`config.mk`:
```
export PLATFORM = asap7
export DESIGN_NAME = fighter_controller_flat
export DESIGN_NICKNAME = d
export VERILOG_FILES = /design/src/rtl/fighter_pkg.sv /design/src/rtl/fighter_if.sv /design/src/rtl/fighter_input_latch.sv /design/src/rtl/fighter_controller.sv /design/src/flat_wrapper.sv
export SDC_FILE = /design/constraint.sdc
export NUM_CORES = 1
export LEC_CHECK = 0
export BUFFER_PORTS_ARGS = -buffer_cell BUFx4_ASAP7_75t_R
export CAP_MARGIN = 0
export CORE_MARGIN = 0.75
export CORE_UTILIZATION = 34
export CORNER = BC
export DETAILED_ROUTE_END_ITERATION = 7
export PLACE_DENSITY = 0.59
export SETUP_SLACK_MARGIN = 5.0
export SYNTH_ARGS = -nofsm -noshare
export SYNTH_HDL_FRONTEND = slang
export SYNTH_SLANG_ARGS = --single-unit
```
`constraint.sdc`:
```
# times in ps, capacitances in fF
create_clock -name clk -period 375 [get_ports clk]
set_clock_uncertainty 20 [all_clocks]
set_input_delay 0 -clock clk [delete_from_list [all_inputs] [get_ports clk]]
set_output_delay 0 -clock clk [all_outputs]
set_load 5 [all_outputs]
```
`src/rtl/fighter_pkg.sv`:
```
// rtl/fighter_pkg.sv - shared state codes, action field layout and screen geometry for the fighter
package fighter_pkg;

    typedef enum logic [2:0] {
        ST_IDLE  = 3'd0,
        ST_WALK  = 3'd1,
        ST_JUMP  = 3'd2,
        ST_PUNCH = 3'd3,
        ST_BLOCK = 3'd4,
        ST_STUN  = 3'd5
    } fighter_state_e;

    localparam int ACT_FACE_BIT  = 6;
    localparam int ACT_STATE_LSB = 3;
    localparam int ACT_ANIM_LSB  = 0;
    localparam int SPRITE_W      = 128;
    localparam int SCREEN_W      = 640;

    function automatic logic signed [10:0] clamp_x(input logic signed [10:0] x,
                                                   input logic signed [10:0] lo,
                                                   input logic signed [10:0] hi);
        if (x < lo) return lo;
        if (x > hi) return hi;
        return x;
    endfunction

endpackage

```
`src/rtl/fighter_if.sv`:
```
// rtl/fighter_if.sv - player controls in, sprite position and action code out
interface fighter_if;
    logic       frame_tick;
    logic       btn_left;
    logic       btn_right;
    logic       btn_up;
    logic       btn_punch;
    logic       btn_block;
    logic       hit_in;
    logic [9:0] opp_x;
    logic [9:0] pos_x;
    logic [9:0] pos_y;
    logic [6:0] action;
    logic       attack_active;
    logic       blocking;

    modport master (
        output frame_tick, btn_left, btn_right, btn_up, btn_punch, btn_block, hit_in, opp_x,
        input  pos_x, pos_y, action, attack_active, blocking
    );

    modport slave (
        input  frame_tick, btn_left, btn_right, btn_up, btn_punch, btn_block, hit_in, opp_x,
        output pos_x, pos_y, action, attack_active, blocking
    );
endinterface

```
`src/rtl/fighter_input_latch.sv`:
```
// rtl/fighter_input_latch.sv - button synchroniser plus sticky punch/hit flags cleared by frame_tick
module fighter_input_latch (
    input  logic clk,
    input  logic rst,
    input  logic frame_tick,
    input  logic btn_left,
    input  logic btn_right,
    input  logic btn_up,
    input  logic btn_punch,
    input  logic btn_block,
    input  logic hit_in,
    output logic left,
    output logic right,
    output logic up,
    output logic block,
    output logic punch_flag,
    output logic hit_flag
);

    logic [4:0] meta;
    logic [4:0] sync;
    logic       punch_prev;
    logic       punch_rise;

    assign punch_rise = sync[3] & ~punch_prev;

    // A new event arriving on the tick cycle wins over the clear, so it survives to the next tick.
    always_ff @(posedge clk or posedge rst) begin
        if (rst) begin
            meta       <= '0;
            sync       <= '0;
            punch_prev <= 1'b0;
            punch_flag <= 1'b0;
            hit_flag   <= 1'b0;
        end else begin
            meta       <= {btn_block, btn_punch, btn_up, btn_right, btn_left};
            sync       <= meta;
            punch_prev <= sync[3];
            punch_flag <= punch_rise | (punch_flag & ~frame_tick);
            hit_flag   <= hit_in | (hit_flag & ~frame_tick);
        end
    end

    assign left  = sync[0];
    assign right = sync[1];
    assign up    = sync[2];
    assign block = sync[4];

endmodule

```
`src/rtl/fighter_controller.sv`:
```
// rtl/fighter_controller.sv - per-player motion/action FSM updated once per frame; FIGHTER_COLLISION_EN adds opponent blocking
module fighter_controller
    import fighter_pkg::*;
#(
    parameter int START_X      = 100,
    parameter int GROUND_Y     = 266,
    parameter int X_MIN        = 0,
    parameter int X_MAX        = 512,
    parameter int FACE_RIGHT   = 1,
    parameter int WALK_STEP    = 4,
    parameter int JUMP_V0      = 12,
    parameter int GRAVITY      = 1,
    parameter int PUNCH_FRAMES = 12,
    parameter int STUN_FRAMES  = 20,
    parameter int ANIM_DIV     = 4
) (
    input  logic     clk,
    input  logic     rst,
    fighter_if.slave bus
);

    localparam logic signed [10:0] GY   = 11'(GROUND_Y);
    localparam logic signed [10:0] XL   = 11'(X_MIN);
    localparam logic signed [10:0] XH   = 11'(X_MAX);
    localparam logic signed [10:0] STEP = 11'(WALK_STEP);
    localparam logic signed [10:0] V0   = 11'(JUMP_V0);
    localparam logic signed [10:0] G    = 11'(GRAVITY);

    logic left, right, up, block, punch_flag, hit_flag;

    fighter_input_latch u_latch (
        .clk        (clk),
        .rst        (rst),
        .frame_tick (bus.frame_tick),
        .btn_left   (bus.btn_left),
        .btn_right  (bus.btn_right),
        .btn_up     (bus.btn_up),
        .btn_punch  (bus.btn_punch),
        .btn_block  (bus.btn_block),
        .hit_in     (bus.hit_in),
        .left       (left),
        .right      (right),
        .up         (up),
        .block      (block),
        .punch_flag (punch_flag),
        .hit_flag   (hit_flag)
    );

    fighter_state_e     state_q, state_n;
    logic signed [10:0] x_q, x_n, y_q, y_n, vel_q, vel_n, step_x, y_fall;
    logic [7:0]         cnt_q, cnt_n, div_q;
    logic [2:0]         anim_q;
    logic               facing_q, facing_n, step_face, attack_q, attack_n;

`ifdef FIGHTER_COLLISION_EN
    logic signed [10:0] opp, gap;
`else
    logic opp_unused;
    assign opp_unused = ^bus.opp_x;
`endif

    // Horizontal step a WALK or JUMP tick would take from the current buttons.
    always_comb begin
        step_x    = x_q;
        step_face = facing_q;
        if (right && !left) begin
            step_x    = clamp_x(x_q + STEP, XL, XH);
            step_face = 1'b1;
        end else if (left && !right) begin
            step_x    = clamp_x(x_q - STEP, XL, XH);
            step_face = 1'b0;
        end
`ifdef FIGHTER_COLLISION_EN
        opp = $signed({1'b0, bus.opp_x});
        gap = (step_x > opp) ? step_x - opp : opp - step_x;
        if (((step_x > x_q) && (opp > x_q)) || ((step_x < x_q) && (opp < x_q)))
            if (gap < 11'(SPRITE_W))
                step_x = x_q;
`endif
    end

    always_ff @(posedge clk or posedge rst) begin
        if (rst) begin
            state_q  <= ST_IDLE;
            x_q      <= 11'(START_X);
            y_q      <= GY;
            vel_q    <= '0;
            cnt_q    <= '0;
            facing_q <= 1'(FACE_RIGHT);
            anim_q   <= '0;
            div_q    <= '0;
            attack_q <= 1'b0;
        end else begin
            attack_q <= bus.frame_tick & attack_n;
            if (bus.frame_tick) begin
                state_q  <= state_n;
                x_q      <= x_n;
                y_q      <= y_n;
                vel_q    <= vel_n;
                cnt_q    <= cnt_n;
                facing_q <= facing_n;
                if (state_n != state_q) begin
                    anim_q <= '0;
                    div_q  <= '0;
                end else if (div_q == 8'(ANIM_DIV - 1)) begin
                    anim_q <= anim_q + 3'd1;
                    div_q  <= '0;
                end else begin
                    div_q <= div_q + 8'd1;
                end
            end
        end
    end

    always_comb begin
        state_n  = state_q;
        x_n      = x_q;
        y_n      = y_q;
        vel_n    = vel_q;
        cnt_n    = cnt_q;
        facing_n = facing_q;
        attack_n = 1'b0;
        y_fall   = y_q - vel_q;
        if (hit_flag) begin
            state_n = ST_STUN;
            cnt_n   = 8'(STUN_FRAMES);
        end else begin
            case (state_q)
                ST_IDLE, ST_WALK: begin
                    if (punch_flag) begin
                        state_n = ST_PUNCH;
                        cnt_n   = 8'(PUNCH_FRAMES);
                    end else if (up) begin
                        state_n = ST_JUMP;
                        y_n     = y_q - V0;
                        vel_n   = V0 - G;
                    end else if (block) begin
                        state_n = ST_BLOCK;
                    end else if (left ^ right) begin
                        state_n  = ST_WALK;
                        x_n      = step_x;
                        facing_n = step_face;
                    end else begin
                        state_n = ST_IDLE;
                    end
                end
                ST_JUMP: begin
                    x_n      = step_x;
                    facing_n = step_face;
                    y_n      = y_fall;
                    vel_n    = vel_q - G;
                    if (y_fall >= GY) begin
                        y_n     = GY;
                        vel_n   = '0;
                        state_n = ST_IDLE;
                    end
                end
                ST_PUNCH: begin
                    cnt_n    = cnt_q - 8'd1;
                    attack_n = (cnt_n == 8'(PUNCH_FRAMES / 2));
                    if (cnt_n == 8'd0)
                        state_n = ST_IDLE;
                end
                ST_BLOCK: begin
                    if (!block)
                        state_n = ST_IDLE;
                end
                ST_STUN: begin
                    // Only an airborne stun falls; a grounded one just counts down.
                    if (y_q < GY) begin
                        y_n   = y_fall;
                        vel_n = vel_q - G;
                        if (y_fall >= GY) begin
                            y_n   = GY;
                            vel_n = '0;
                        end
                    end
                    cnt_n = (cnt_q == 8'd0) ? 8'd0 : cnt_q - 8'd1;
                    if (cnt_n == 8'd0 && y_n == GY)
                        state_n = ST_IDLE;
                end
                default: state_n = ST_IDLE;
            endcase
        end
    end

    always_comb begin
        bus.pos_x         = x_q[9:0];
        bus.pos_y         = y_q[9:0];
        bus.action        = {facing_q, state_q, anim_q};
        bus.attack_active = attack_q;
        bus.blocking      = (state_q == ST_BLOCK);
    end

endmodule

```
`src/flat_wrapper.sv`:
```
// flat-port wrapper written by rule: the top's interface ports become plain ports
module fighter_controller_flat import fighter_pkg::*;
#(
    parameter int START_X      = 100,
    parameter int GROUND_Y     = 266,
    parameter int X_MIN        = 0,
    parameter int X_MAX        = 512,
    parameter int FACE_RIGHT   = 1,
    parameter int WALK_STEP    = 4,
    parameter int JUMP_V0      = 12,
    parameter int GRAVITY      = 1,
    parameter int PUNCH_FRAMES = 12,
    parameter int STUN_FRAMES  = 20,
    parameter int ANIM_DIV     = 4
)
  (clk, rst, bus_frame_tick, bus_btn_left, bus_btn_right, bus_btn_up, bus_btn_punch, bus_btn_block, bus_hit_in, bus_opp_x, bus_pos_x, bus_pos_y, bus_action, bus_attack_active, bus_blocking);
  fighter_if bus_i ();
  input  logic clk;
  input  logic rst;
  input wire logic [$bits(bus_i.frame_tick)-1:0] bus_frame_tick;
  input wire logic [$bits(bus_i.btn_left)-1:0] bus_btn_left;
  input wire logic [$bits(bus_i.btn_right)-1:0] bus_btn_right;
  input wire logic [$bits(bus_i.btn_up)-1:0] bus_btn_up;
  input wire logic [$bits(bus_i.btn_punch)-1:0] bus_btn_punch;
  input wire logic [$bits(bus_i.btn_block)-1:0] bus_btn_block;
  input wire logic [$bits(bus_i.hit_in)-1:0] bus_hit_in;
  input wire logic [$bits(bus_i.opp_x)-1:0] bus_opp_x;
  output wire logic [$bits(bus_i.pos_x)-1:0] bus_pos_x;
  output wire logic [$bits(bus_i.pos_y)-1:0] bus_pos_y;
  output wire logic [$bits(bus_i.action)-1:0] bus_action;
  output wire logic [$bits(bus_i.attack_active)-1:0] bus_attack_active;
  output wire logic [$bits(bus_i.blocking)-1:0] bus_blocking;
  assign bus_i.frame_tick = bus_frame_tick;
  assign bus_i.btn_left = bus_btn_left;
  assign bus_i.btn_right = bus_btn_right;
  assign bus_i.btn_up = bus_btn_up;
  assign bus_i.btn_punch = bus_btn_punch;
  assign bus_i.btn_block = bus_btn_block;
  assign bus_i.hit_in = bus_hit_in;
  assign bus_i.opp_x = bus_opp_x;
  assign bus_pos_x = bus_i.pos_x;
  assign bus_pos_y = bus_i.pos_y;
  assign bus_action = bus_i.action;
  assign bus_attack_active = bus_i.attack_active;
  assign bus_blocking = bus_i.blocking;
  fighter_controller #(.START_X(START_X), .GROUND_Y(GROUND_Y), .X_MIN(X_MIN), .X_MAX(X_MAX), .FACE_RIGHT(FACE_RIGHT), .WALK_STEP(WALK_STEP), .JUMP_V0(JUMP_V0), .GRAVITY(GRAVITY), .PUNCH_FRAMES(PUNCH_FRAMES), .STUN_FRAMES(STUN_FRAMES), .ANIM_DIV(ANIM_DIV)) u_core (.clk(clk), .rst(rst), .bus(bus_i));
endmodule
```
==> results of run 1 <==
## power by group through the flow
stage	combinational, mW	clock, mW	sequential [mW]
finish	1.46	0.195	0.407
floorplan	1.22	0	0.387
global route	1.51	0.206	0.413
global placement	1.37	0	0.417
detailed placement	1.37	0	0.418
CTS	1.43	0.199	0.407
## synthesized netlist by cell type, types with 4 or more instances
cell type and instances:
XNOR2x1 7, AND4x1 10, AOI22x1 5, AO32x1 13, OR2x2 11, XNOR2x2 15
OA211x2 10, OA22x2 8, XOR2x2 6, NAND2x1 27, OAI22x1 5, OR4x1 4
AO221x1 10, INVx2 5, AO21x1 51, BUFx2 37, AND5x1 6, NOR2x1 14
NAND3x1 4, AND2x2 39, AO22x1 11, DFFASRHQNx1 67, OR3x1 23, AOI21x1 15
OA21x2 28, OAI21x1 12, AND3x1 41, INVx1 62, AND3x4 5
## worst min path at each step
stage,depth (start not counted),startpoint,endpoint
floorplan,0,bus_btn_left,u_core.u_latch.meta[0]
global placement,1,bus_btn_up,u_core.u_latch.meta[2]
detailed placement,1,bus_btn_up,u_core.u_latch.meta[2]
CTS,7,bus_btn_right,u_core.u_latch.meta[1]
global route,7,bus_btn_right,u_core.u_latch.meta[1]
finish,7,bus_btn_block,u_core.u_latch.meta[4]
## routing by layer
layer / up-vias / GRT usage, % / wire [um]
M1: 2281 / - / -
M2: 3482 / 17.6 / 671
M3: 330 / 15.2 / 854
M4: 39 / 1.69 / 140
M5: 0 / 1.60 / 30
M6: 0 / 0 / 0
M7: - / 0 / 0
## layout make-up
| cell class | instances | area, um2 | area share (%) |
|---|---|---|---|
| repair buffers | 117 | 10.2 | 11.1 |
| well taps | 110 | 3.21 | 3.48 |
| inverters | 70 | 3.28 | 3.56 |
| flip-flops and latches | 67 | 25.4 | 27.6 |
| clock buffers | 9 | 0.919 | 0.996 |
| tie cells | 69 | 3.02 | 3.27 |
| clock inverters | 7 | 1.14 | 1.23 |
| multi-input cells | 402 | 45.0 | 48.9 |
## stage by stage
stage               worst slack (ps)  utilization, %  power, mW
CTS                             5.02            41.1       2.03
global route                   -6.67            41.4       2.13
floorplan                       4.75               -       1.61
detailed placement            -0.138            38.5       1.79
finish                          1.39            41.4       2.06
global placement                2.09            38.5       1.79
## what timing repair did
action,CTS,global route
cloned,0,1
pin swaps,1,2
hold endpoints to repair,60,0
resized for setup,0,2
setup buffers,4,2
hold buffers,46,0
endpoints found under the setup margin,10,12
## cells by family (layout without fill, tap and decap cells)
group | after synthesis | count (layout) | share of synthesized area (%)
and+or+nand+nor | 188 | 188 | 23.5
AOI/OAI and AO/OA | 183 | 184 | 28.0
buffers and inverters | 116 | 203 | 9.07
DFF | 67 | 67 | 32.9
xor gates and xnor gates | 28 | 28 | 5.95
adders and majority gates | 2 | 2 | 0.435
other | 2 | 69 | 0.113
## worst reg2reg max path: stages, from the launching register on
cell and delay, ps:
DFFASRHQNx1 47, INVx2 11, AND2x4 16, FAx1 19, MAJx2 29, AND4x1 16
AO21x1 18, OR3x1 27, AO211x2 26, BUFx3 19, AOI22x1 13, AND2x2 18
AND4x1 27, AOI21x1 17, BUFx3 19, OA21x2 13, AO21x2 18
## registers in the layout (all words and copies together) (netlist names), 3 cells and up
name and count:
u_core.vel_q 11, u_core.y_q 11, u_core.cnt_q 8, u_core.div_q 8, u_core.x_q 8, u_core.u_latch.meta 5
u_core.u_latch.sync 5, u_core.anim_q 3, u_core.state_q 3
==> impl_metrics.ini, run 1 <==
[outcome]
status = finished, final reports clean

[power_and_ir_drop]
leakage_nw = 53.6
p_seq_share_pct = 19.7
p_sw_mw = 0.958
max-vdd-ir-drop_mv = 7.14
pwr-share-comb_pct = 70.8
sw_frac_of_total_pct = 46.4
p_int_mw = 1.11
p_clk_share_pct = 9.5
power.density_mw_per_mm2 = 22400

[clock_network]
clk_latency_ps = 49
clk_pin_slew_ps = 21
cts_inserted_buffers = 9
cts_tree = built
cts-htree-levels = 3
cts.sinks = 67
clk_path_buf_depth = 2
cts-root-buf = BUFx4

[timing]
finalSetupViolations = 0
fin_crit_sh_pct = 99.6
min_period_ps = 374
final-hold-violation-count = 0
fmax_ghz = 2.68
hold_ws_ps = 4.60
relSlewSlack_pct = 66.6
slew_violations = 0
setup-tns-final_ps = 0
tightest_slew_ps = 107
rsz0062_at_grt = yes

[worst_setup_path]
cp_slowest_cell = DFFASRHQNx1
worstSetupStartpointType = register
critical_path_buf_inv_count = 3
slowest_delay_ps = 47
r2r-start = u_core.vel_q[0]
critPathRequiredTime_ps = 401
critPathKind = reg -> reg
setup.worst_path.start = u_core.vel_q[0]
cp.depth = 16
worst-r2r-setup-slack_ps = 1
endpoint_kind = register
path_cells = INVx2, AND2x4, FAx1, MAJx2, AND4x1, AO21x1, OR3x1, AO211x2, BUFx3, AOI22x1, AND2x2, AND4x1, AOI21x1, BUFx3, OA21x2, AO21x2
cp_top_family = compound AO/OA/AOI/OAI gates
crit_fanout = 5
arrival_ps = 400
r2r_cells = 16
r2r_end = u_core.anim_q[2]
crit_path_end = u_core.anim_q[2]

[run]
cap_violations = 0

[detailed_routing]
avgRoutedWirePerCell_um = 1.99
vias = 6132
dr.pass1.iters = 4
ant_nets = 0
drc = 0
vias_per_cell = 7.21
drt_iter0_markers = 185
routed_wirelength_um = 1700

[logic_synthesis]
synth_area_per_cell_um2 = 0.132
yosys_register_bits = 67
syn-cell-area_um2 = 77.1
yosysTopAreaCellShare_pct = 32.9
synth_ff_type = DFFASRHQNx1
yosys_warnings = 1
async_reset_ff_share_pct = 100
yosys.area.top_type = DFFASRHQNx1
ys_seq_area_share_pct = 32.9
yosys-top-cells-area = DFFASRHQNx1, AO21x1, AND3x1
synth.distinct_cells = 50
syn_inst = 586

[finish]
final_area_um2 = 92.2
n_antenna_cell = 0
drive_gt1_share_pct = 37.8
nFillCells = 1136
fin_cells = 851
fin_nets = 756
area_growth_pct = 19.5
layout_common_cells = DFFASRHQNx1, TIEHIx1, INVx1

[placed_design]
io_buffers = 35
place_area_um2 = 85.9
dp_cells = 782
gp_congestion = 0.573
dp_hpwl_um = 1220

[grt]
grt_use_total_pct = 7.43
grt_pass1_wl_um = 2690
grt_start_max_net_pins = 31
grt_pass1_vias = 5582
grt_overflow = 0

[die]
die_w_um = 16.6
start_util_pct = 34.6
core_um2 = 223
dieArea_um2 = 274
rows = 55
fp.dieH_um = 16.6
pin_count = 48

[hold_path]
min_path_type = in -> reg
Power figures use the tool's default switching activity.
==> inputs of run 2 (changes only) <==
--- a/config.mk
+++ b/config.mk
@@ -7,11 +7,12 @@
 export LEC_CHECK = 0
 export BUFFER_PORTS_ARGS = -buffer_cell BUFx4_ASAP7_75t_R
 export CAP_MARGIN = 0
-export CORE_MARGIN = 0.75
+export CORE_MARGIN = 3
 export CORE_UTILIZATION = 34
 export CORNER = BC
+export CTS_BUF_LIST = BUFx8_ASAP7_75t_R
 export DETAILED_ROUTE_END_ITERATION = 7
-export PLACE_DENSITY = 0.59
+export PLACE_DENSITY = 0.57
 export SETUP_SLACK_MARGIN = 5.0
 export SYNTH_ARGS = -nofsm -noshare
 export SYNTH_HDL_FRONTEND = slang
==> constraint.sdc (replaced) <==
# times in ps, capacitances in fF
create_clock -name clk -period 450 [get_ports clk]
set_clock_uncertainty 20 [all_clocks]
set_input_delay 0 -clock clk [delete_from_list [all_inputs] [get_ports clk]]
set_output_delay 0 -clock clk [all_outputs]
set_load 5 [all_outputs]
==> impl_metrics.ini, run 2 (synthesis results as in run 1) <==
[hold_path]
min_path_type = in -> reg
holdPathEnd = u_core.u_latch.hit_flag
hold_start = bus_hit_in
hold_path_depth = 6

[die]
core_um2 = 219
dieArea_um2 = 444
die_w_um = 21.1
start_util_pct = 35.2
rows = 54
pin_count = 48
fp.dieH_um = 21.1

[grt]
top_usage_layer = M2
grt_pass1_wl_um = 2730
grt_start_max_net_pins = 34
grt_pass1_vias = 5300
m2_usage_pct = 10.1
grt_overflow = 0
grt_use_m3_pct = 10.1
gr-usage-m4_pct = 1.79
grt_use_total_pct = 4.77

[worst_setup_path]
r2r_cells = 12
critical_path_buf_inv_count = 0
arrival_ps = 410
cp_top_family = simple AND/OR/NAND/NOR gates
cpMostUsedCell = AND4x1
slowest_delay_ps = 63
critPathKind = reg -> reg
endpoint_kind = register
r2r_end = u_core.div_q[7]
worst-r2r-setup-slack_ps = 49
r2r-start = u_core.vel_q[6]
path_cells = XNOR2x1, AND4x1, OA31x2, OA22x2, OR4x1, AND4x1, AOI221x1, AND2x2, AND5x2, AOI21x1, OR2x6, AND3x4
critPathRequiredTime_ps = 459
setup.worst_path.start = u_core.vel_q[6]
cp_slowest_cell = DFFASRHQNx1
crit_fanout = 10
worstSetupStartpointType = register

[detailed_routing]
vias = 5908
routed_wirelength_um = 1750
drc = 0
vias_per_cell = 7.24
drt_iter0_markers = 194
wl_m3_um = 905
avgRoutedWirePerCell_um = 2.14
wl_m2_um = 653
dr.pass1.iters = 4
ant_nets = 0
wl_m4_um = 157

[timing]
fin_crit_sh_pct = 89.1
fmax_ghz = 2.49
setup-tns-final_ps = 0
slew_violations = 0
finalSetupViolations = 0
min_period_ps = 401
tightest_slew_ps = 88.4
rsz0062_at_grt = no
relSlewSlack_pct = 72.4
final-hold-violation-count = 0

[placed_design]
io_buffers = 35
gp_congestion = 0.529
place_area_um2 = 83.7
dp_hpwl_um = 1290

[power_and_ir_drop]
power.density_mw_per_mm2 = 18400
leakage_nw = 51.3
max-vdd-ir-drop_mv = 6.81

[clock_network]
cts_setup_buffers = 0
clk_path_buf_depth = 2
cts_tree = built
cts-root-buf = BUFx8
clk_pin_slew_ps = 13
cts_inserted_buffers = 9
clk_latency_ps = 42
cts.sinks = 67
cts-htree-levels = 3

[finish]
drive_gt1_share_pct = 34.5
nFillCells = 1088
multi_input_area_um2 = 44.7
fin_nets = 723
largest_registers = u_core.vel_q (11), u_core.y_q (11)
n_antenna_cell = 0
area_growth_pct = 15.8
regArea_um2 = 25.4
final_area_um2 = 89.3
finalCoreUtilization_pct = 40.8
layout_common_cells = DFFASRHQNx1, TIEHIx1, INVx1

[outcome]
status = finished, final reports clean

[run]
cap_violations = 0
-- run 2: cell types whose count changed in the layout (fill, tap and decap cells not counted), sizes merged --
cell     change
CKINVDC      -1
AO211        -1
BUF         -31
-- run 2: cell type report --
type / count / area share, %
timing repair buffer: 85 / 8.19
clock buffer: 10 / 1.96
tie: 69 / 3.38
tap: 108 / 3.53
clock inverter: 6 / 0.865
multi-input combinational: 401 / 50.0
sequential: 67 / 28.4
inverter: 70 / 3.66
-- run 2: worst reg2reg max path, stage delays in order, from the launching register on --
cell	delay (ps)
DFFASRHQNx1	63
XNOR2x1	31
AND4x1	27
OA31x2	26
OA22x2	20
OR4x1	38
AND4x1	33
AOI221x1	14
AND2x2	25
AND5x2	19
AOI21x1	21
OR2x6	29
AND3x4	21
-- run 2: timing repair --
action	in CTS	in global routing
hold buffers	43	0
gates resized for setup	0	0
endpoints found under the hold margin	56	0
-- run 2: metrics by stage --
step | power, mW | hold WS, ps | setup slack (ps) | instances
floorplan | 1.33 | -30.0 | 68.8 | 653
global route | 1.70 | 2.42 | 35.3 | 816
global placement | 1.41 | -13.6 | 55.9 | 757
detailed placement | 1.42 | -13.5 | 55.1 | 757
CTS | 1.64 | 0.169 | 53.5 | 816
finish | 1.64 | 2.78 | 48.8 | 816
-- run 2: worst max-delay path by stage --
stage                        to  slack, ps  depth (start not counted)
3_5_place_dp    u_core.div_q[5]         55                         12
2_1_floorplan   u_core.div_q[5]         69                         16
5_1_grt        u_core.anim_q[0]         35                         13
6_report        u_core.div_q[7]         49                         12
3_3_place_gp    u_core.div_q[5]         56                         13
4_1_cts         u_core.div_q[5]         53                         13
-- run 2: power by group --
group	internal, mW	total, mW	switching [mW]
combinational	0.499	1.07	0.574
sequential	0.264	0.358	0.0936
clock	0.110	0.209	0.0998
total	0.872	1.64	0.767
-- run 2: per-layer routing --
layer  part of all wire, %  up-vias
M1                       -     2212
M2                      37     3367
M3                      52      287
M4                     9.0       42
M5                     1.9        0
M6                       0        0
M7                       0        -
